This design was run with modified .lib files in place of the original ASAP7 PDK's. Gate delays, capacitances and power were changed (see the excerpt below), so these are not the results of the original ASAP7. The PDK's .lef, .gds and wire RC files are unchanged.

## config.mk

```make
export PLATFORM = asap7
export DESIGN_NAME = memory_game_core_flat
export DESIGN_NICKNAME = d
export VERILOG_FILES = /design/src/rtl/memory_game_core_if.sv /design/src/rtl/memory_game_core.sv /design/src/flat_wrapper.sv
export SDC_FILE = /design/constraint.sdc
export NUM_CORES = 1
export LEC_CHECK = 0
export ABC_AREA = 1
export BUFFER_PORTS_ARGS = -buffer_cell BUFx2_ASAP7_75t_R
export CAP_MARGIN = 0
export CORE_UTILIZATION = 50
export CORNER = TC
export CTS_CLUSTER_DIAMETER = 10
export DETAILED_ROUTE_END_ITERATION = 12
export PLACE_DENSITY = 0.69
export REMOVE_ABC_BUFFERS = 1
export SLEW_MARGIN = 20
export SYNTH_ARGS = -nofsm -noshare
export SYNTH_HDL_FRONTEND = slang
export SYNTH_SLANG_ARGS = --single-unit
export TC_NLDM_LIB_FILES = /design/modified/asap7sc7p5t_AO_RVT_TT_nldm_211120.lib /design/modified/asap7sc7p5t_INVBUF_RVT_TT_nldm_220122.lib /design/modified/asap7sc7p5t_OA_RVT_TT_nldm_211120.lib /design/modified/asap7sc7p5t_SIMPLE_RVT_TT_nldm_211120.lib /design/modified/asap7sc7p5t_SEQ_RVT_TT_nldm_220123.lib
```

## constraint.sdc

```tcl
# times in ps, capacitances in fF
create_clock -name clock -period 530 [get_ports clock]
set_input_delay 106 -clock clock [delete_from_list [all_inputs] [get_ports clock]]
set_output_delay 106 -clock clock [all_outputs]
set_load 1 [all_outputs]
```

## src/rtl/memory_game_core_if.sv

```systemverilog
// Player/display bus for the memory-game core: player controls in, display and status out.
interface memory_game_core_if #(
    parameter int unsigned DIGIT_W = 4,
    parameter int unsigned MAX_LEN = 8
) ();
    logic                           auth_bit;
    logic                           logout;
    logic                           start_pulse;
    logic                           punch_button;
    logic [DIGIT_W-1:0]             toggle_answer;
    logic [DIGIT_W-1:0]             flash_num;
    logic                           flash_valid;
    logic [DIGIT_W-1:0]             seg_in_ans;
    logic [$clog2(MAX_LEN)-1:0]     answer_idx;
    logic [$clog2(MAX_LEN+1)-1:0]   level;
    logic [7:0]                     score;
    logic                           win;
    logic                           loose;
    logic                           game_done;
    logic                           busy;

    // Driven by the authentication/debounce side.
    modport master (
        output auth_bit, logout, start_pulse, punch_button, toggle_answer,
        input  flash_num, flash_valid, seg_in_ans, answer_idx, level, score,
        input  win, loose, game_done, busy
    );

    // Implemented by the game core.
    modport slave (
        input  auth_bit, logout, start_pulse, punch_button, toggle_answer,
        output flash_num, flash_valid, seg_in_ans, answer_idx, level, score,
        output win, loose, game_done, busy
    );
endinterface

```

## src/rtl/memory_game_core.sv

```systemverilog
// Memory-game engine: generates an LFSR digit sequence, flashes it, then scores player answers.
module memory_game_core #(
    parameter int unsigned DIGIT_W        = 4,
    parameter int unsigned MAX_LEN        = 8,
    parameter int unsigned FLASH_CYCLES   = 50000000,
    parameter int unsigned GAP_CYCLES     = 12500000,
    parameter int unsigned ANSWER_TIMEOUT = 250000000,
    parameter logic [15:0] LFSR_SEED      = 16'hACE1
) (
    input logic               clock,
    input logic               rst,
    memory_game_core_if.slave game_io
);
    localparam int unsigned IdxW = $clog2(MAX_LEN);
    localparam int unsigned LvlW = $clog2(MAX_LEN + 1);

    typedef enum logic [2:0] {
        StIdle, StGen, StFlash, StGap, StInput, StWin, StLose
    } state_e;

    state_e             state_q, state_d;
    logic [15:0]        lfsr_q;
    logic [DIGIT_W-1:0] seq_q [MAX_LEN];
    logic               seq_we;
    logic [IdxW-1:0]    idx_q, idx_d;
    logic [IdxW-1:0]    ans_idx_q, ans_idx_d;
    logic [31:0]        cnt_q, cnt_d;
    logic [LvlW-1:0]    level_q, level_d;
    logic [7:0]         score_q, score_d;
    logic               win_q, win_d;
    logic               loose_q, loose_d;
    logic               done_q, done_d;
    logic [DIGIT_W-1:0] seg_q, seg_d;
    logic               last_idx, last_ans, match;

    assign last_idx = (LvlW'(idx_q) == level_q - LvlW'(1));
    assign last_ans = (LvlW'(ans_idx_q) == level_q - LvlW'(1));
    assign match    = (game_io.toggle_answer == seq_q[ans_idx_q]);

    // Free-running Fibonacci LFSR (taps 16,14,13,11), right-shifting.
    always_ff @(posedge clock or negedge rst) begin
        if (!rst) begin
            lfsr_q <= LFSR_SEED;
        end else begin
            lfsr_q <= {lfsr_q[0] ^ lfsr_q[2] ^ lfsr_q[3] ^ lfsr_q[5], lfsr_q[15:1]};
        end
    end

    // Sequence storage, filled one digit per GEN cycle.
    always_ff @(posedge clock or negedge rst) begin
        if (!rst) begin
            for (int i = 0; i < int'(MAX_LEN); i++) begin
                seq_q[i] <= '0;
            end
        end else if (seq_we) begin
            seq_q[idx_q] <= lfsr_q[DIGIT_W-1:0];
        end
    end

    // State and datapath registers.
    always_ff @(posedge clock or negedge rst) begin
        if (!rst) begin
            state_q   <= StIdle;
            idx_q     <= '0;
            ans_idx_q <= '0;
            cnt_q     <= '0;
            level_q   <= LvlW'(1);
            score_q   <= '0;
            win_q     <= 1'b0;
            loose_q   <= 1'b0;
            done_q    <= 1'b0;
            seg_q     <= '0;
        end else begin
            state_q   <= state_d;
            idx_q     <= idx_d;
            ans_idx_q <= ans_idx_d;
            cnt_q     <= cnt_d;
            level_q   <= level_d;
            score_q   <= score_d;
            win_q     <= win_d;
            loose_q   <= loose_d;
            done_q    <= done_d;
            seg_q     <= seg_d;
        end
    end

    // Next-state logic; cnt_q is the flash/gap timer and doubles as the answer timeout.
    always_comb begin
        state_d   = state_q;
        idx_d     = idx_q;
        ans_idx_d = ans_idx_q;
        cnt_d     = cnt_q;
        level_d   = level_q;
        score_d   = score_q;
        win_d     = win_q;
        loose_d   = loose_q;
        done_d    = done_q;
        seg_d     = seg_q;
        seq_we    = 1'b0;
        if (game_io.logout) begin
            state_d   = StIdle;
            level_d   = LvlW'(1);
            score_d   = '0;
            win_d     = 1'b0;
            loose_d   = 1'b0;
            done_d    = 1'b0;
            seg_d     = '0;
            ans_idx_d = '0;
            idx_d     = '0;
            cnt_d     = '0;
        end else begin
            unique case (state_q)
                StIdle, StWin, StLose: begin
                    if (game_io.start_pulse && game_io.auth_bit) begin
                        state_d   = StGen;
                        win_d     = 1'b0;
                        loose_d   = 1'b0;
                        ans_idx_d = '0;
                        seg_d     = '0;
                        idx_d     = '0;
                        cnt_d     = '0;
                        // A finished game restarts from the shortest sequence.
                        if (done_q) begin
                            level_d = LvlW'(1);
                            done_d  = 1'b0;
                        end
                    end
                end
                StGen: begin
                    seq_we = 1'b1;
                    if (last_idx) begin
                        state_d = StFlash;
                        idx_d   = '0;
                        cnt_d   = '0;
                    end else begin
                        idx_d = idx_q + IdxW'(1);
                    end
                end
                StFlash: begin
                    if (cnt_q == FLASH_CYCLES - 1) begin
                        state_d = StGap;
                        cnt_d   = '0;
                    end else begin
                        cnt_d = cnt_q + 32'd1;
                    end
                end
                StGap: begin
                    if (cnt_q == GAP_CYCLES - 1) begin
                        cnt_d = '0;
                        if (last_idx) begin
                            state_d   = StInput;
                            ans_idx_d = '0;
                        end else begin
                            state_d = StFlash;
                            idx_d   = idx_q + IdxW'(1);
                        end
                    end else begin
                        cnt_d = cnt_q + 32'd1;
                    end
                end
                StInput: begin
                    // A punch on the expiry cycle wins over the timeout.
                    if (game_io.punch_button) begin
                        seg_d = game_io.toggle_answer;
                        cnt_d = '0;
                        if (!match) begin
                            state_d = StLose;
                            loose_d = 1'b1;
                        end else if (last_ans) begin
                            state_d = StWin;
                            win_d   = 1'b1;
                            if (score_q != 8'hFF) begin
                                score_d = score_q + 8'd1;
                            end
                            if (level_q < LvlW'(MAX_LEN)) begin
                                level_d = level_q + LvlW'(1);
                            end else begin
                                done_d = 1'b1;
                            end
                        end else begin
                            ans_idx_d = ans_idx_q + IdxW'(1);
                        end
                    end else if (cnt_q == ANSWER_TIMEOUT - 1) begin
                        state_d = StLose;
                        loose_d = 1'b1;
                    end else begin
                        cnt_d = cnt_q + 32'd1;
                    end
                end
                default: ;
            endcase
        end
    end

    // Outputs; the flashed digit is blanked outside FLASH.
    always_comb begin
        game_io.flash_valid = (state_q == StFlash);
        game_io.flash_num   = (state_q == StFlash) ? seq_q[idx_q] : '0;
        game_io.seg_in_ans  = seg_q;
        game_io.answer_idx  = ans_idx_q;
        game_io.level       = level_q;
        game_io.score       = score_q;
        game_io.win         = win_q;
        game_io.loose       = loose_q;
        game_io.game_done   = done_q;
        game_io.busy        = !(state_q inside {StIdle, StWin, StLose});
    end
endmodule

```

## src/flat_wrapper.sv

```systemverilog
// flat-port wrapper written by rule: the top's interface ports become plain ports
module memory_game_core_flat 
#(
    parameter int unsigned DIGIT_W        = 4,
    parameter int unsigned MAX_LEN        = 8,
    parameter int unsigned FLASH_CYCLES   = 50000000,
    parameter int unsigned GAP_CYCLES     = 12500000,
    parameter int unsigned ANSWER_TIMEOUT = 250000000,
    parameter logic [15:0] LFSR_SEED      = 16'hACE1
)
  (clock, rst, game_io_auth_bit, game_io_logout, game_io_start_pulse, game_io_punch_button, game_io_toggle_answer, game_io_flash_num, game_io_flash_valid, game_io_seg_in_ans, game_io_answer_idx, game_io_level, game_io_score, game_io_win, game_io_loose, game_io_game_done, game_io_busy);
  memory_game_core_if #(.DIGIT_W(DIGIT_W), .MAX_LEN(MAX_LEN)) game_io_i ();
  input logic clock;
  input logic rst;
  input wire logic [$bits(game_io_i.auth_bit)-1:0] game_io_auth_bit;
  input wire logic [$bits(game_io_i.logout)-1:0] game_io_logout;
  input wire logic [$bits(game_io_i.start_pulse)-1:0] game_io_start_pulse;
  input wire logic [$bits(game_io_i.punch_button)-1:0] game_io_punch_button;
  input wire logic [$bits(game_io_i.toggle_answer)-1:0] game_io_toggle_answer;
  output wire logic [$bits(game_io_i.flash_num)-1:0] game_io_flash_num;
  output wire logic [$bits(game_io_i.flash_valid)-1:0] game_io_flash_valid;
  output wire logic [$bits(game_io_i.seg_in_ans)-1:0] game_io_seg_in_ans;
  output wire logic [$bits(game_io_i.answer_idx)-1:0] game_io_answer_idx;
  output wire logic [$bits(game_io_i.level)-1:0] game_io_level;
  output wire logic [$bits(game_io_i.score)-1:0] game_io_score;
  output wire logic [$bits(game_io_i.win)-1:0] game_io_win;
  output wire logic [$bits(game_io_i.loose)-1:0] game_io_loose;
  output wire logic [$bits(game_io_i.game_done)-1:0] game_io_game_done;
  output wire logic [$bits(game_io_i.busy)-1:0] game_io_busy;
  assign game_io_i.auth_bit = game_io_auth_bit;
  assign game_io_i.logout = game_io_logout;
  assign game_io_i.start_pulse = game_io_start_pulse;
  assign game_io_i.punch_button = game_io_punch_button;
  assign game_io_i.toggle_answer = game_io_toggle_answer;
  assign game_io_flash_num = game_io_i.flash_num;
  assign game_io_flash_valid = game_io_i.flash_valid;
  assign game_io_seg_in_ans = game_io_i.seg_in_ans;
  assign game_io_answer_idx = game_io_i.answer_idx;
  assign game_io_level = game_io_i.level;
  assign game_io_score = game_io_i.score;
  assign game_io_win = game_io_i.win;
  assign game_io_loose = game_io_i.loose;
  assign game_io_game_done = game_io_i.game_done;
  assign game_io_busy = game_io_i.busy;
  memory_game_core #(.DIGIT_W(DIGIT_W), .MAX_LEN(MAX_LEN), .FLASH_CYCLES(FLASH_CYCLES), .GAP_CYCLES(GAP_CYCLES), .ANSWER_TIMEOUT(ANSWER_TIMEOUT), .LFSR_SEED(LFSR_SEED)) u_core (.clock(clock), .rst(rst), .game_io(game_io_i));
endmodule
```

## asap7_excerpts/config.mk

```make
# Some lines of asap7/config.mk
# A value set with ?= is a default, which the design's own settings replace.
export DONT_USE_CELLS          = *x1p*_ASAP7* *xp*_ASAP7*
export DONT_USE_CELLS          += SDF* ICG*
export IO_PLACER_H             ?= M4
export IO_PLACER_V             ?= M5
export MIN_ROUTING_LAYER       ?= M2
export MIN_CLK_ROUTING_LAYER   ?= M4
export MAX_ROUTING_LAYER       ?= M7
```

## asap7_excerpts/tech.lef

```lef
# Some lines of asap7/lef/asap7_tech_1x_201209.lef
LAYER M2
  TYPE ROUTING ;
  DIRECTION HORIZONTAL ;
  WIDTH 0.018 ;
  PITCH 0.045 0.036 ;
END M2
LAYER M3
  TYPE ROUTING ;
  DIRECTION VERTICAL ;
  PITCH 0.036 ;
  WIDTH 0.018 ;
END M3
LAYER M4
  TYPE ROUTING ;
  DIRECTION HORIZONTAL ;
  PITCH 0.048 ;
  WIDTH 0.024 ;
END M4
LAYER M5
  TYPE ROUTING ;
  DIRECTION VERTICAL ;
  PITCH 0.048 ;
  WIDTH 0.024 ;
END M5
LAYER M6
  TYPE ROUTING ;
  DIRECTION HORIZONTAL ;
  PITCH 0.064 ;
  WIDTH 0.032 ;
END M6
LAYER M7
  TYPE ROUTING ;
  DIRECTION VERTICAL ;
  PITCH 0.064 ;
  WIDTH 0.032 ;
  TYPE ROUTING ;
  DIRECTION VERTICAL ;
END M7
# Some lines of asap7/lef/asap7sc7p5t_28_R_1x_220121a.lef
SITE asap7sc7p5t
  CLASS CORE ;
  SIZE 0.054 BY 0.270 ;
END asap7sc7p5t
```

## asap7_excerpts/setRC.tcl

```tcl
# Some lines of asap7/setRC.tcl
# Resistance in kohm and capacitance in fF, per um of wire. Final timing uses extracted values instead.
set_layer_rc -layer M2 -resistance 4.62311E-02 -capacitance 1.84542E-01
set_layer_rc -layer M3 -resistance 3.63251E-02 -capacitance 1.53955E-01
set_layer_rc -layer M4 -resistance 2.03083E-02 -capacitance 1.89434E-01
set_layer_rc -layer M5 -resistance 1.93005E-02 -capacitance 1.71593E-01
set_layer_rc -layer M6 -resistance 1.18619E-02 -capacitance 1.76146E-01
set_layer_rc -layer M7 -resistance 1.25311E-02 -capacitance 1.47030E-01
set_wire_rc -signal -resistance 3.23151E-02 -capacitance 1.73323E-01
set_wire_rc -clock -resistance 5.13971E-02 -capacitance 1.44549E-01
```

## asap7_excerpts/modified/cells.lib

```liberty
/* modified .lib (not the original values) */
/* Excerpt of the modified library that the flow read. Cells: for some kinds of gate, the type with
   the most total area after synthesis of run 1. Some cells of the worst setup path after synthesis
   of run 1 are included. Delay tables are given for some arcs of that path, cut to the rows and
   columns near its slews and loads. Where several tables fit an arc's edges, the slowest sets its
   delay; tables that set no delay on this path are left out. Further tables are examples, with
   their first few index points only. All files have the units and conditions of the first.
   Everything else is left out. */
/* /design/modified/asap7sc7p5t_AO_RVT_TT_nldm_211120.lib (modified) */
library (asap7sc7p5t_AO_RVT_TT_nldm_211120) {
  delay_model : table_lookup;
  capacitive_load_unit (1,ff);
  leakage_power_unit : "1pW";
  time_unit : "1ps";
  voltage_unit : "1V";
  input_threshold_pct_fall : 50;
  input_threshold_pct_rise : 50;
  nom_voltage : 0.7;
  output_threshold_pct_fall : 50;
  output_threshold_pct_rise : 50;
  slew_lower_threshold_pct_fall : 10;
  slew_lower_threshold_pct_rise : 10;
  slew_upper_threshold_pct_fall : 90;
  slew_upper_threshold_pct_rise : 90;
  lu_table_template (delay_template_7x7_x1) {
    variable_1 : input_net_transition;
    variable_2 : total_output_net_capacitance;
  }
  cell (AO21x1_ASAP7_75t_R) {
    area : 0.08748;
    leakage_power () {
      value : 114.053;
    }
    pin (Y) {
      direction : output;
      function : "(A1 * A2) + (B)";
      timing () {
        related_pin : "A1";
        timing_sense : positive_unate;
        timing_type : combinational;
        cell_rise (delay_template_7x7_x1) {
          index_1 ("5, 10, 20");
          index_2 ("0.72, 1.44, 2.88");
          values ( \
            "19.5211, 23.3525, 30.3147", \
            "20.8182, 24.6478, 31.6036", \
            "23.2008, 27.0345, 34.0045" \
          );
        }
      }
    }
    pin (A1) {
      direction : input;
      capacitance : 0.628308;
    }
    pin (A2) {
      direction : input;
      capacitance : 0.644123;
    }
    pin (B) {
      direction : input;
      capacitance : 0.644933;
    }
  }
}
/* /design/modified/asap7sc7p5t_INVBUF_RVT_TT_nldm_220122.lib (modified) */
library (asap7sc7p5t_INVBUF_RVT_TT_nldm_211120) {
  lu_table_template (delay_template_7x7_x1) {
    variable_1 : input_net_transition;
    variable_2 : total_output_net_capacitance;
  }
  cell (BUFx2_ASAP7_75t_R) {
    area : 0.0729;
    leakage_power () {
      value : 184.175;
    }
    pin (Y) {
      direction : output;
      function : "A";
    }
    pin (A) {
      direction : input;
      capacitance : 0.512908;
    }
  }
  cell (BUFx3_ASAP7_75t_R) {
    area : 0.08748;
    pin (Y) {
      direction : output;
      function : "A";
      timing () {
        related_pin : "A";
        timing_sense : positive_unate;
        timing_type : combinational;
        cell_fall (delay_template_7x7_x1) {
          index_1 ("5, 10, 20, 40");
          index_2 ("5.76, 11.52");
          values ( \
            "16.969, 21.9566", \
            "18.2427, 23.2472", \
            "20.9796, 25.8571", \
            "25.8134, 30.8365" \
          );
        }
      }
    }
    pin (A) {
      direction : input;
      capacitance : 0.604406;
    }
  }
  cell (INVx1_ASAP7_75t_R) {
    area : 0.04374;
    leakage_power () {
      value : 82.3657;
    }
    pin (Y) {
      direction : output;
      function : "!A";
      timing () {
        related_pin : "A";
        timing_sense : negative_unate;
        timing_type : combinational;
        cell_rise (delay_template_7x7_x1) {
          index_1 ("5, 10");
          index_2 ("2.88, 5.76");
          values ( \
            "18.2233, 31.5615", \
            "20.2561, 33.6235" \
          );
        }
      }
    }
    pin (A) {
      direction : input;
      capacitance : 0.694319;
    }
  }
}
/* /design/modified/asap7sc7p5t_OA_RVT_TT_nldm_211120.lib (modified) */
library (asap7sc7p5t_OA_RVT_TT_nldm_211120) {
  lu_table_template (delay_template_7x7_x1) {
    variable_1 : input_net_transition;
    variable_2 : total_output_net_capacitance;
  }
  cell (OA21x2_ASAP7_75t_R) {
    area : 0.10206;
    leakage_power () {
      value : 245.394;
    }
    pin (Y) {
      direction : output;
      function : "(A1 * B) + (A2 * B)";
    }
    pin (A1) {
      direction : input;
      capacitance : 0.54359;
    }
    pin (A2) {
      direction : input;
      capacitance : 0.573193;
    }
    pin (B) {
      direction : input;
      capacitance : 0.561201;
    }
  }
  cell (OAI22x1_ASAP7_75t_R) {
    area : 0.1458;
    pin (Y) {
      direction : output;
      function : "(!A1 * !A2) + (!B1 * !B2)";
      timing () {
        related_pin : "B2";
        timing_sense : negative_unate;
        timing_type : combinational;
        when : "(A1 * A2 * !B1)";
        cell_rise (delay_template_7x7_x1) {
          index_1 ("10, 20, 40");
          index_2 ("0.72, 1.44");
          values ( \
            "14.1772, 17.1757", \
            "17.5866, 20.6073", \
            "22.8893, 26.7638" \
          );
        }
      }
    }
    pin (A1) {
      direction : input;
      capacitance : 1.04886;
    }
    pin (A2) {
      direction : input;
      capacitance : 1.18404;
    }
    pin (B1) {
      direction : input;
      capacitance : 0.959173;
    }
    pin (B2) {
      direction : input;
      capacitance : 1.09935;
    }
  }
}
/* /design/modified/asap7sc7p5t_SIMPLE_RVT_TT_nldm_211120.lib (modified) */
library (asap7sc7p5t_SIMPLE_RVT_TT_nldm_211120) {
  lu_table_template (delay_template_7x7_x1) {
    variable_1 : input_net_transition;
    variable_2 : total_output_net_capacitance;
  }
  power_lut_template (power_template_7x7_x1) {
    variable_1 : input_transition_time;
    variable_2 : total_output_net_capacitance;
  }
  cell (AND2x2_ASAP7_75t_R) {
    area : 0.08748;
    leakage_power () {
      value : 160.271;
    }
    pin (Y) {
      direction : output;
      function : "(A * B)";
    }
    pin (A) {
      direction : input;
      capacitance : 0.589658;
    }
    pin (B) {
      direction : input;
      capacitance : 0.642113;
    }
  }
  cell (AND3x1_ASAP7_75t_R) {
    area : 0.08748;
    pin (Y) {
      direction : output;
      function : "(A * B * C)";
      timing () {
        related_pin : "C";
        timing_sense : positive_unate;
        timing_type : combinational;
        cell_rise (delay_template_7x7_x1) {
          index_1 ("20, 40, 80");
          index_2 ("1.44, 2.88");
          values ( \
            "27.0892, 32.9546", \
            "29.8132, 35.7667", \
            "33.9307, 39.995" \
          );
        }
      }
    }
    pin (A) {
      direction : input;
      capacitance : 0.719501;
    }
    pin (B) {
      direction : input;
      capacitance : 0.674678;
    }
    pin (C) {
      direction : input;
      capacitance : 0.673794;
    }
  }
  cell (NAND2x1_ASAP7_75t_R) {
    area : 0.08748;
    leakage_power () {
      value : 100.359;
    }
    pin (Y) {
      direction : output;
      function : "(!A) + (!B)";
      timing () {
        related_pin : "A";
        timing_sense : negative_unate;
        timing_type : combinational;
        cell_rise (delay_template_7x7_x1) {
          index_1 ("5, 10");
          index_2 ("0.72, 1.44");
          values ( \
            "11.1035, 14.2752", \
            "12.939, 16.2148" \
          );
        }
      }
      internal_power () {
        related_pin : "B";
        rise_power (power_template_7x7_x1) {
          index_1 ("5, 10");
          index_2 ("0.72, 1.44, 2.88");
          values ( \
            "0.0969475, 0.100804, 0.103928", \
            "0.0931335, 0.096155, 0.09965" \
          );
        }
      }
    }
    pin (A) {
      direction : input;
      capacitance : 0.841656;
    }
    pin (B) {
      direction : input;
      capacitance : 0.841781;
    }
  }
  cell (NOR2x1_ASAP7_75t_R) {
    area : 0.08748;
    leakage_power () {
      value : 133.762;
    }
    pin (Y) {
      direction : output;
      function : "(!A * !B)";
      internal_power () {
        related_pin : "B";
        rise_power (power_template_7x7_x1) {
          index_1 ("5, 10, 20");
          index_2 ("0.72, 1.44, 2.88");
          values ( \
            "0.155095, 0.158135, 0.160319", \
            "0.150178, 0.154855, 0.156152", \
            "0.146802, 0.149294, 0.152063" \
          );
        }
      }
    }
    pin (A) {
      direction : input;
      capacitance : 1.15156;
    }
    pin (B) {
      direction : input;
      capacitance : 1.16976;
    }
  }
  cell (NOR3x2_ASAP7_75t_R) {
    area : 0.2916;
    pin (Y) {
      direction : output;
      function : "(!A * !B * !C)";
      timing () {
        related_pin : "B";
        timing_sense : negative_unate;
        timing_type : combinational;
        cell_fall (delay_template_7x7_x1) {
          index_1 ("20, 40");
          index_2 ("2.88, 5.76, 11.52");
          values ( \
            "12.2172, 15.5145, 21.9312", \
            "16.1641, 20.1437, 26.7866" \
          );
        }
      }
    }
    pin (A) {
      direction : input;
      capacitance : 3.06228;
    }
    pin (B) {
      direction : input;
      capacitance : 2.99476;
    }
    pin (C) {
      direction : input;
      capacitance : 2.76262;
    }
  }
  cell (OR3x1_ASAP7_75t_R) {
    area : 0.08748;
    leakage_power () {
      value : 140.277;
    }
    pin (Y) {
      direction : output;
      function : "(A) + (B) + (C)";
      timing () {
        related_pin : "A";
        timing_sense : positive_unate;
        timing_type : combinational;
        cell_rise (delay_template_7x7_x1) {
          index_1 ("5, 10");
          index_2 ("0.72, 1.44, 2.88");
          values ( \
            "10.1116, 12.4374, 16.8573", \
            "11.3851, 13.7065, 18.1334" \
          );
        }
      }
    }
    pin (A) {
      direction : input;
      capacitance : 0.680235;
    }
    pin (B) {
      direction : input;
      capacitance : 0.636021;
    }
    pin (C) {
      direction : input;
      capacitance : 0.63635;
    }
  }
  cell (TIEHIx1_ASAP7_75t_R) {
    area : 0.04374;
    leakage_power () {
      value : 1.13111;
    }
    pin (H) {
      direction : output;
      function : "1";
    }
  }
  cell (XOR2x2_ASAP7_75t_R) {
    area : 0.16038;
    leakage_power () {
      value : 385.265;
    }
    pin (Y) {
      direction : output;
      function : "(A * !B) + (!A * B)";
      timing () {
        related_pin : "A";
        timing_sense : positive_unate;
        timing_type : combinational;
        when : "!B";
        cell_rise (delay_template_7x7_x1) {
          index_1 ("5, 10, 20");
          index_2 ("1.44, 2.88, 5.76");
          values ( \
            "22.8453, 26.7198, 33.36", \
            "24.0417, 27.9135, 34.5536", \
            "26.26, 30.1138, 36.7307" \
          );
        }
      }
    }
    pin (A) {
      direction : input;
      capacitance : 0.95767;
    }
    pin (B) {
      direction : input;
      capacitance : 1.01091;
    }
  }
}
/* /design/modified/asap7sc7p5t_SEQ_RVT_TT_nldm_220123.lib (modified) */
library (asap7sc7p5t_SEQ_RVT_TT_nldm_220123) {
  lu_table_template (delay_template_7x7) {
    variable_1 : input_net_transition;
    variable_2 : total_output_net_capacitance;
  }
  power_lut_template (passive_power_template_7x1) {
    variable_1 : input_transition_time;
  }
  cell (DFFASRHQNx1_ASAP7_75t_R) {
    area : 0.37908;
    leakage_power () {
      value : 305.868;
    }
    pin (QN) {
      direction : output;
      function : "IQN";
      timing () {
        related_pin : "CLK";
        timing_sense : non_unate;
        timing_type : rising_edge;
        cell_rise (delay_template_7x7) {
          index_1 ("5, 10, 20");
          index_2 ("0.72, 1.44");
          values ( \
            "50.2603, 55.3431", \
            "51.9505, 57.0317", \
            "55.2388, 60.3369" \
          );
        }
      }
    }
    pin (CLK) {
      direction : input;
      capacitance : 0.41198;
      internal_power () {
        when : "(!D * !RESETN * !SETN * !QN)";
        rise_power (passive_power_template_7x1) {
          index_1 ("5, 10, 20");
          values ( \
            "0.141517, 0.139977, 0.137391" \
          );
        }
      }
    }
    pin (D) {
      direction : input;
      capacitance : 0.499894;
    }
    pin (RESETN) {
      direction : input;
      capacitance : 0.658413;
    }
    pin (SETN) {
      direction : input;
      capacitance : 0.960711;
    }
    ff (IQN,IQNN) {
      clear : "!SETN";
      clocked_on : "CLK";
      next_state : "!D";
      preset : "!RESETN";
    }
  }
}
```

The following results are with the modified .lib, not the original.
## Use of the excerpt's cells after synthesis of run 1

Cells by type:

| library cell | number | total area (um^2) |
|---|---|---|
| DFFASRHQNx1 | 108 | 40.941 |
| NOR2x1 | 143 | 12.510 |
| NAND2x1 | 89 | 7.786 |
| XOR2x2 | 32 | 5.132 |
| INVx1 | 91 | 3.980 |
| OA21x2 | 35 | 3.572 |
| AO21x1 | 38 | 3.324 |
| NOR3x2 | 9 | 2.624 |
| OR3x1 | 28 | 2.449 |
| AND2x2 | 23 | 2.012 |
| AND3x1 | 20 | 1.750 |
| OAI22x1 | 12 | 1.750 |
| BUFx2 | 23 | 1.677 |
| BUFx3 | 6 | 0.525 |
| TIEHIx1 | 1 | 0.044 |
| other types (28) | 206 | 27.921 |
| total | 864 | 117.996 |

## Worst setup path after synthesis of run 1, arc by arc

Ideal clock, no wire load.

| start of the path | value |
|---|---|
| path type | in2reg |
| arrival at the input port | 106.0 ps |

Arcs:

| library cell | pins | transitions | slew at the input (ps) | output load (fF) | cell delay (ps) |
|---|---|---|---|---|---|
| INVx1 | A->Y | fall->rise | 0.0 | 4.48 | 23.6 |
| AND3x1 | C->Y | rise->rise | 48.3 | 2.38 | 34.5 |
| INVx1 | A->Y | rise->fall | 24.7 | 3.19 | 24.4 |
| NOR2x1 | A->Y | fall->rise | 30.4 | 3.99 | 19.7 |
| NOR3x2 | B->Y | rise->fall | 27.6 | 3.77 | 14.8 |
| BUFx6f | A->Y | fall->fall | 15.8 | 7.66 | 17.4 |
| BUFx3 | A->Y | fall->fall | 10.1 | 10.84 | 22.7 |
| OAI22x1 | B2->Y | fall->rise | 21.4 | 0.50 | 17.0 |

| end of the path | value |
|---|---|
| arrival time | 280.2 ps |
| data required time | 502.1 ps |
| slack | 221.9 ps |

The following results are with the modified .lib, not the original.
==> flow_summary.yaml, run 1 <==
critical_path:
  slowest_stage: "DFFASRHQNx1"
  cp-end-kind: "flop"
  critical_path_class: "reg -> reg"
  worst_ep_required_time_ps: 563
  max_stage_delay_ps: 90
  path_max_fanout: 28
  worstPathCellList: "INVx2, XOR2x1, NAND2x1, NOR3x1, NOR2x1, NOR3x2, INVx4, NOR2x1, NOR2x1, AND2x2"
  cp-start-kind: "flop"
  crit_top_cell: "NOR2x1"
  arrival_ps: 497
routing:
  drcViolationCount: 0
  first_pass_iters: 4
  vias: 7441
  drtIter0Drc: 120
  drtAntennaViolNets: 0
  wire_per_inst_um: 1.920
  finalWirelength_um: 2116
  via_per_inst: 6.752
yosys:
  netlist_top_cells_area: "DFFASRHQNx1, NOR2x1, NAND2x1"
  synth-compound-area-share_pct: 10.89
  yosysWarningCount: 1
  yosysSeqAreaShare_pct: 34.70
  synth_fa_ha_area_share_pct: 0
  synth_comb_area_leader: "simple AND/OR/NAND/NOR gates"
  synth_top_area_share_pct: 34.70
  synth_area_per_cell_um2: 0.1366
  yosysTopAreaCell: "DFFASRHQNx1"
  syn_area_um2: 118.0
  synth-xor-area-share_pct: 4.918
  netlist-cell-type-count: 43
  synth-seq-cells: 108
  yosys.area_share.simple_pct: 41.42
  syn_inst: 864
floorplan:
  die_h_um: 17.36
  io_pins: 38
  dieArea_um2: 301.4
  die_w_um: 17.36
  start_util_pct: 50.89
  rows: 56
  core_um2: 231.9
cells_and_area:
  final_area_um2: 126.4
  diodes: 0
  final.fill_count: 1288
  layout-drive-gt1-share_pct: 25.56
  area_growth_syn_to_layout_pct: 7.142
  nets: 995
  instances_no_fill: 1102
global_routing:
  grt.total_usage_pct: 8.776
  grt_overflow: 0
  grt_max_degree: 60
  grt_first_pass_wirelength_um: 3463
  grt_pass1_vias: 6770
clocking:
  cts_resized: 0
  clock_path_buffers: 2
  numCtsBuffers: 9
  clock_latency_ps: 51
  holdBufCountCts: 0
  clockRootBuffer: "BUFx4"
  clk_pin_slew_worst_paths_ps: 23
  cts_sinks: 108
  h-tree-depth: 3
  tritoncts: "done"
  postCtsSetupRepairBufs: 0
placement:
  gp_congestion: 0.6028
  place_area_um2: 124.8
  port_buffers: 37
  hpwl_um: 1598
  dp.cells: 1086
power_and_ir_drop:
  vdd_drop_max_uv: 2560
  power_density_nw_per_um2: 6868
  p_leak_nw: 116.3
flow_run:
  cap_violations: 0
sta:
  max-slew-margin-rel_pct: 33.55
  hold_viol: 0
  setup_viol: 0
  fmax_mhz: 2156
  tns_ps: 0
  slew_viol_final: 0
  min_period_over_period_pct: 87.50
  fin_skew_ps: 6.100
  worst_slew_pin_slew_ps: 212.6
  min_period_ps: 463.8
  rsz0062_at_grt: "no"
min_path:
  hp-class: "reg -> reg"
outcome:
  status: "finished clean"
[cell usage in the layout (no fill, tap or decap), types with 3 or more instances in the layout]
master	n
NOR2x1	143
DFFASRHQNx1	108
TIEHIx1	108
INVx1	91
NAND2x1	89
NOR3x1	48
AO21x1	38
BUFx2	38
NOR2x2	36
OA21x2	35
XOR2x2	32
OR3x1	28
AND2x2	23
OAI21x1	22
AND3x1	20
NAND2x2	13
OR4x1	13
OR2x2	13
OAI22x1	12
INVx2	9
NOR3x2	9
BUFx4	9
AND2x4	7
BUFx3	6
INVx3	5
OA211x2	4
AOI221x1	4
OR5x1	4
INVx5	3
AND4x1	3
[state kept, by name, summed over array words and instances (netlist names)]
register and cells:
u_core.seq_q 32, u_core.game_io.answer_idx 3, u_core.state_q 3, u_core.game_io.score 8, u_core.game_io.loose 1, u_core.game_io.win 1
u_core.game_io.level 4, u_core.game_io.seg_in_ans 4, u_core.idx_q 3, u_core.game_io.game_done 1, u_core.lfsr_q 16, u_core.cnt_q 32
[synthesized netlist by cell type, drive strengths merged]
master       n
NOR3        57
AO32         1
AND4         3
AOI21        2
OR3         29
DFFASRHQN  108
AND2        30
OAI21       22
OR5          4
AOI221       4
OR4         14
OR2         13
AND3        22
NOR2       179
BUF         40
NAND2      102
XOR2        34
TIEHI        1
OAI22       12
INV        107
OA21        35
AO21        38
XNOR2        2
OA211        4
AND5         1
[final cells by class]
class / count / area [µm²] / area share (%)
Clock inverter: 5 / 0.4520 / 0.3575
Timing Repair Buffer: 43 / 3.222 / 2.549
Sequential cell: 108 / 40.94 / 32.38
Tap cell: 112 / 3.266 / 2.583
Tie cell: 108 / 4.724 / 3.737
Inverter: 107 / 5.132 / 4.060
Clock buffer: 11 / 1.166 / 0.9226
Multi-Input combinational cell: 608 / 67.52 / 53.41
[critical path: cells and delay by family, from the launching register on]
kind,cells,cell delay [ps]
simple gates,7,160
buf+inv,2,127
flops,1,90
xor+xnor,1,42
[routing by layer]
layer  up-vias  routed length (µm)  GRT usage, %
M7           -                   0             0
M6           0                   0             0
M5           0                  33         1.544
M4          29                 167         1.868
M3         325                1033         17.32
M2        4217                 882         22.19
M1        2870                   -             -
[worst paths after layout]
| kind | start | endpoint | slack [ps] | depth (start not counted) |
|---|---|---|---|---|
| setup reg to reg | u_core.idx_q[1] | u_core.cnt_q[6] | 66 | 10 |
| min in group asynchronous | rst | u_core.seq_q[27] | 73 | 1 |
| hold / removal | u_core.lfsr_q[12] | u_core.lfsr_q[11] | 47 | 1 |
| max in group asynchronous | rst | u_core.cnt_q[8] | 342 | 2 |
| hold reg to reg | u_core.lfsr_q[12] | u_core.lfsr_q[11] | 47 | 1 |
| setup / recovery | u_core.idx_q[1] | u_core.cnt_q[6] | 66 | 10 |
[stage by stage]
step / utilization, % / power (mW) / worst slack [ps] / hold slack [ps]
3_5_place_dp: 53.82 / 0.7594 / 83.84 / 47.99
2_1_floorplan: - / 0.6769 / 95.21 / 47.59
3_3_place_gp: 53.82 / 0.7561 / 86.32 / 48.12
6_report: 54.52 / 0.8682 / 66.23 / 46.55
5_1_grt: 54.52 / 0.9132 / 52.31 / 48.80
4_1_cts: 54.52 / 0.8736 / 70.46 / 45.96
[logic make-up (layout without fill, tap and decap cells)]
kind of cell,Yosys count,count (layout)
buffers and inverters,147,166
DFF,108,108
AOI/OAI and AO/OA,118,118
and+or+nand+nor,454,454
xor gates and xnor gates,36,36
other,1,108
[where the power goes]
| part | internal [mW] | leakage, nW | switching (mW) |
|---|---|---|---|
| Sequential | 0.120 | 17.8 | 0.0542 |
| Clock | 0.0329 | 2.73 | 0.0794 |
| Combinational | 0.169 | 95.7 | 0.412 |
| Total | 0.322 | 116 | 0.546 |
Note: power is estimated with default switching activity, not from simulation.
==> inputs of run 2 (changes only) <==
--- a/config.mk
+++ b/config.mk
@@ -8,11 +8,11 @@
 export ABC_AREA = 1
 export BUFFER_PORTS_ARGS = -buffer_cell BUFx2_ASAP7_75t_R
 export CAP_MARGIN = 0
-export CORE_UTILIZATION = 50
+export CORE_UTILIZATION = 67
 export CORNER = TC
 export CTS_CLUSTER_DIAMETER = 10
 export DETAILED_ROUTE_END_ITERATION = 12
-export PLACE_DENSITY = 0.69
+export PLACE_DENSITY = 0.88
 export REMOVE_ABC_BUFFERS = 1
 export SLEW_MARGIN = 20
 export SYNTH_ARGS = -nofsm -noshare
The following results are with the modified .lib, not the original.
==> flow_summary.yaml, run 2 (synthesized netlist as in run 1, its figures left out) <==
outcome:
  status: "finished clean"
power_and_ir_drop:
  finalPower_mw: 0.8752
  power_density_nw_per_um2: 6895
  power_frac_seq_pct: 20.4
  clockPowerShare_pct: 13.9
  vdd_drop_max_uv: 3799
  p_int_mw: 0.3204
  p_leak_nw: 116.8
  netSwitchingPower_mw: 0.5546
  switching_share_pct: 63.37
  p_comb_share_pct: 65.7
routing:
  drcViolationCount: 0
  finalWirelength_um: 2009
  first_pass_iters: 4
  wire_per_inst_um: 1.850
  drtAntennaViolNets: 0
  vias: 7591
  via_per_inst: 6.990
  drtIter0Drc: 207
cells_and_area:
  area_growth_syn_to_layout_pct: 7.562
  layout-drive-gt1-share_pct: 25.56
  mostFrequentLayoutCell: "NOR2x1"
  reg_top3: "u_core.cnt_q x32, u_core.seq_q x32, u_core.lfsr_q x16"
  diodes: 0
  mostFrequentLayoutCells: "NOR2x1, DFFASRHQNx1, TIEHIx1, INVx1, NAND2x1"
  nets: 995
critical_path:
  path_max_fanout: 15
  worst_ep_required_time_ps: 424
  critical_path_class: "reg -> out"
  cp-start-kind: "flop"
  arrival_ps: 357
  cp-end-kind: "output pin"
sta:
  max-slew-margin-rel_pct: 40.97
  holdWs_ps: 45.09
  fin_skew_ps: 5.752
  timing.final.ws_setup_ps: 66.96
  fmax_mhz: 2160
  tns_ps: 0
  rsz0062_at_grt: "no"
  worst_slew_pin_slew_ps: 188.9
  setup_viol: 0
  min_period_over_period_pct: 87.37
  min_period_ps: 463.0
  slew_viol_final: 0
  hold_viol: 0
clocking:
  clockRootBuffer: "BUFx4"
  h-tree-depth: 3
  numCtsBuffers: 9
  clock_path_buffers: 2
  tritoncts: "done"
  cts_sinks: 108
  clock_latency_ps: 52
  clk_pin_slew_worst_paths_ps: 26
  cts_resized: 0
  holdBufCountCts: 0
  postCtsSetupRepairBufs: 0
global_routing:
  grt_first_pass_wirelength_um: 3286
  grt_pass1_vias: 6938
  grt_max_degree: 57
  grt_overflow: 0
  grt.total_usage_pct: 10.86
floorplan:
  rows: 48
  start_util_pct: 68.82
  core_um2: 171.5
  dieArea_um2: 233.2
  io_pins: 38
  die_w_um: 15.27
  die_h_um: 15.27
flow_run:
  cap_violations: 0
placement:
  gp_congestion: 0.5800
  port_buffers: 37
  pre_cts_slack_ps: 95.33
  hpwl_um: 1518
min_path:
  hp-class: "reg -> reg"
-- run 2: cell count changes in the layout (fill, tap and decap cells not counted), sizes merged --
cell,before,now
BUF,54,52
INV,112,110
CKINVDC,0,4
-- run 2: cell type report --
cell class / count / area, µm²
multi-input cells: 608 / 67.52
fillers: 872 / 44.54
flip-flops and latches: 108 / 40.94
inverters: 107 / 5.132
tie cells: 108 / 4.724
repair buffers: 43 / 3.281
well taps: 96 / 2.799
clock inverters: 7 / 1.604
clock buffers: 9 / 0.9185
-- run 2: worst max-delay path: stages, from the launching register on --
cell         delay, ps
DFFASRHQNx1         90
INVx2               58
NAND2x1             65
OA211x2             45
AOI221x1            25
BUFx2               24
-- run 2: metrics by stage --
| step | instances | util [%] | area (µm²) |
|---|---|---|---|
| floorplan | 931 | - | 118.3 |
| global placement | 1070 | 72.55 | 124.4 |
| detailed placement | 1070 | 72.55 | 124.4 |
| CTS | 1086 | 74.02 | 126.9 |
| global route | 1086 | 74.02 | 126.9 |
| finish | 1086 | 74.02 | 126.9 |
-- run 2: worst paths after layout --
kind | from | slack (ps) | depth (start not counted) | end
setup / recovery | u_core.idx_q[1] | 67 | 5 | game_io_flash_num[0]
hold / removal | u_core.lfsr_q[12] | 45 | 1 | u_core.lfsr_q[11]
setup reg to reg | u_core.idx_q[1] | 86 | 10 | u_core.cnt_q[6]
hold reg to reg | u_core.lfsr_q[12] | 45 | 1 | u_core.lfsr_q[11]
max in group asynchronous | rst | 356 | 2 | u_core.cnt_q[27]
min in group asynchronous | rst | 70 | 1 | u_core.seq_q[9]
-- run 2: power by group through the flow --
stage               clock network, mW  logic (mW)  registers [mW]
floorplan                           0       0.496           0.181
global route                    0.129       0.602           0.181
finish                          0.121       0.575           0.179
CTS                             0.122       0.575           0.178
global placement                    0       0.567           0.180
detailed placement                  0       0.573           0.180
-- run 2: metal layers --
metal  vias to the layer above  track usage (%)  routed length (µm)
M5                           0            2.216                  42
M3                         476            22.72                1036
M6                           0                0                   0
M1                        2870                -                   -
M4                          46            2.302                 218
M7                           -                0                   0
M2                        4199            25.70                 713
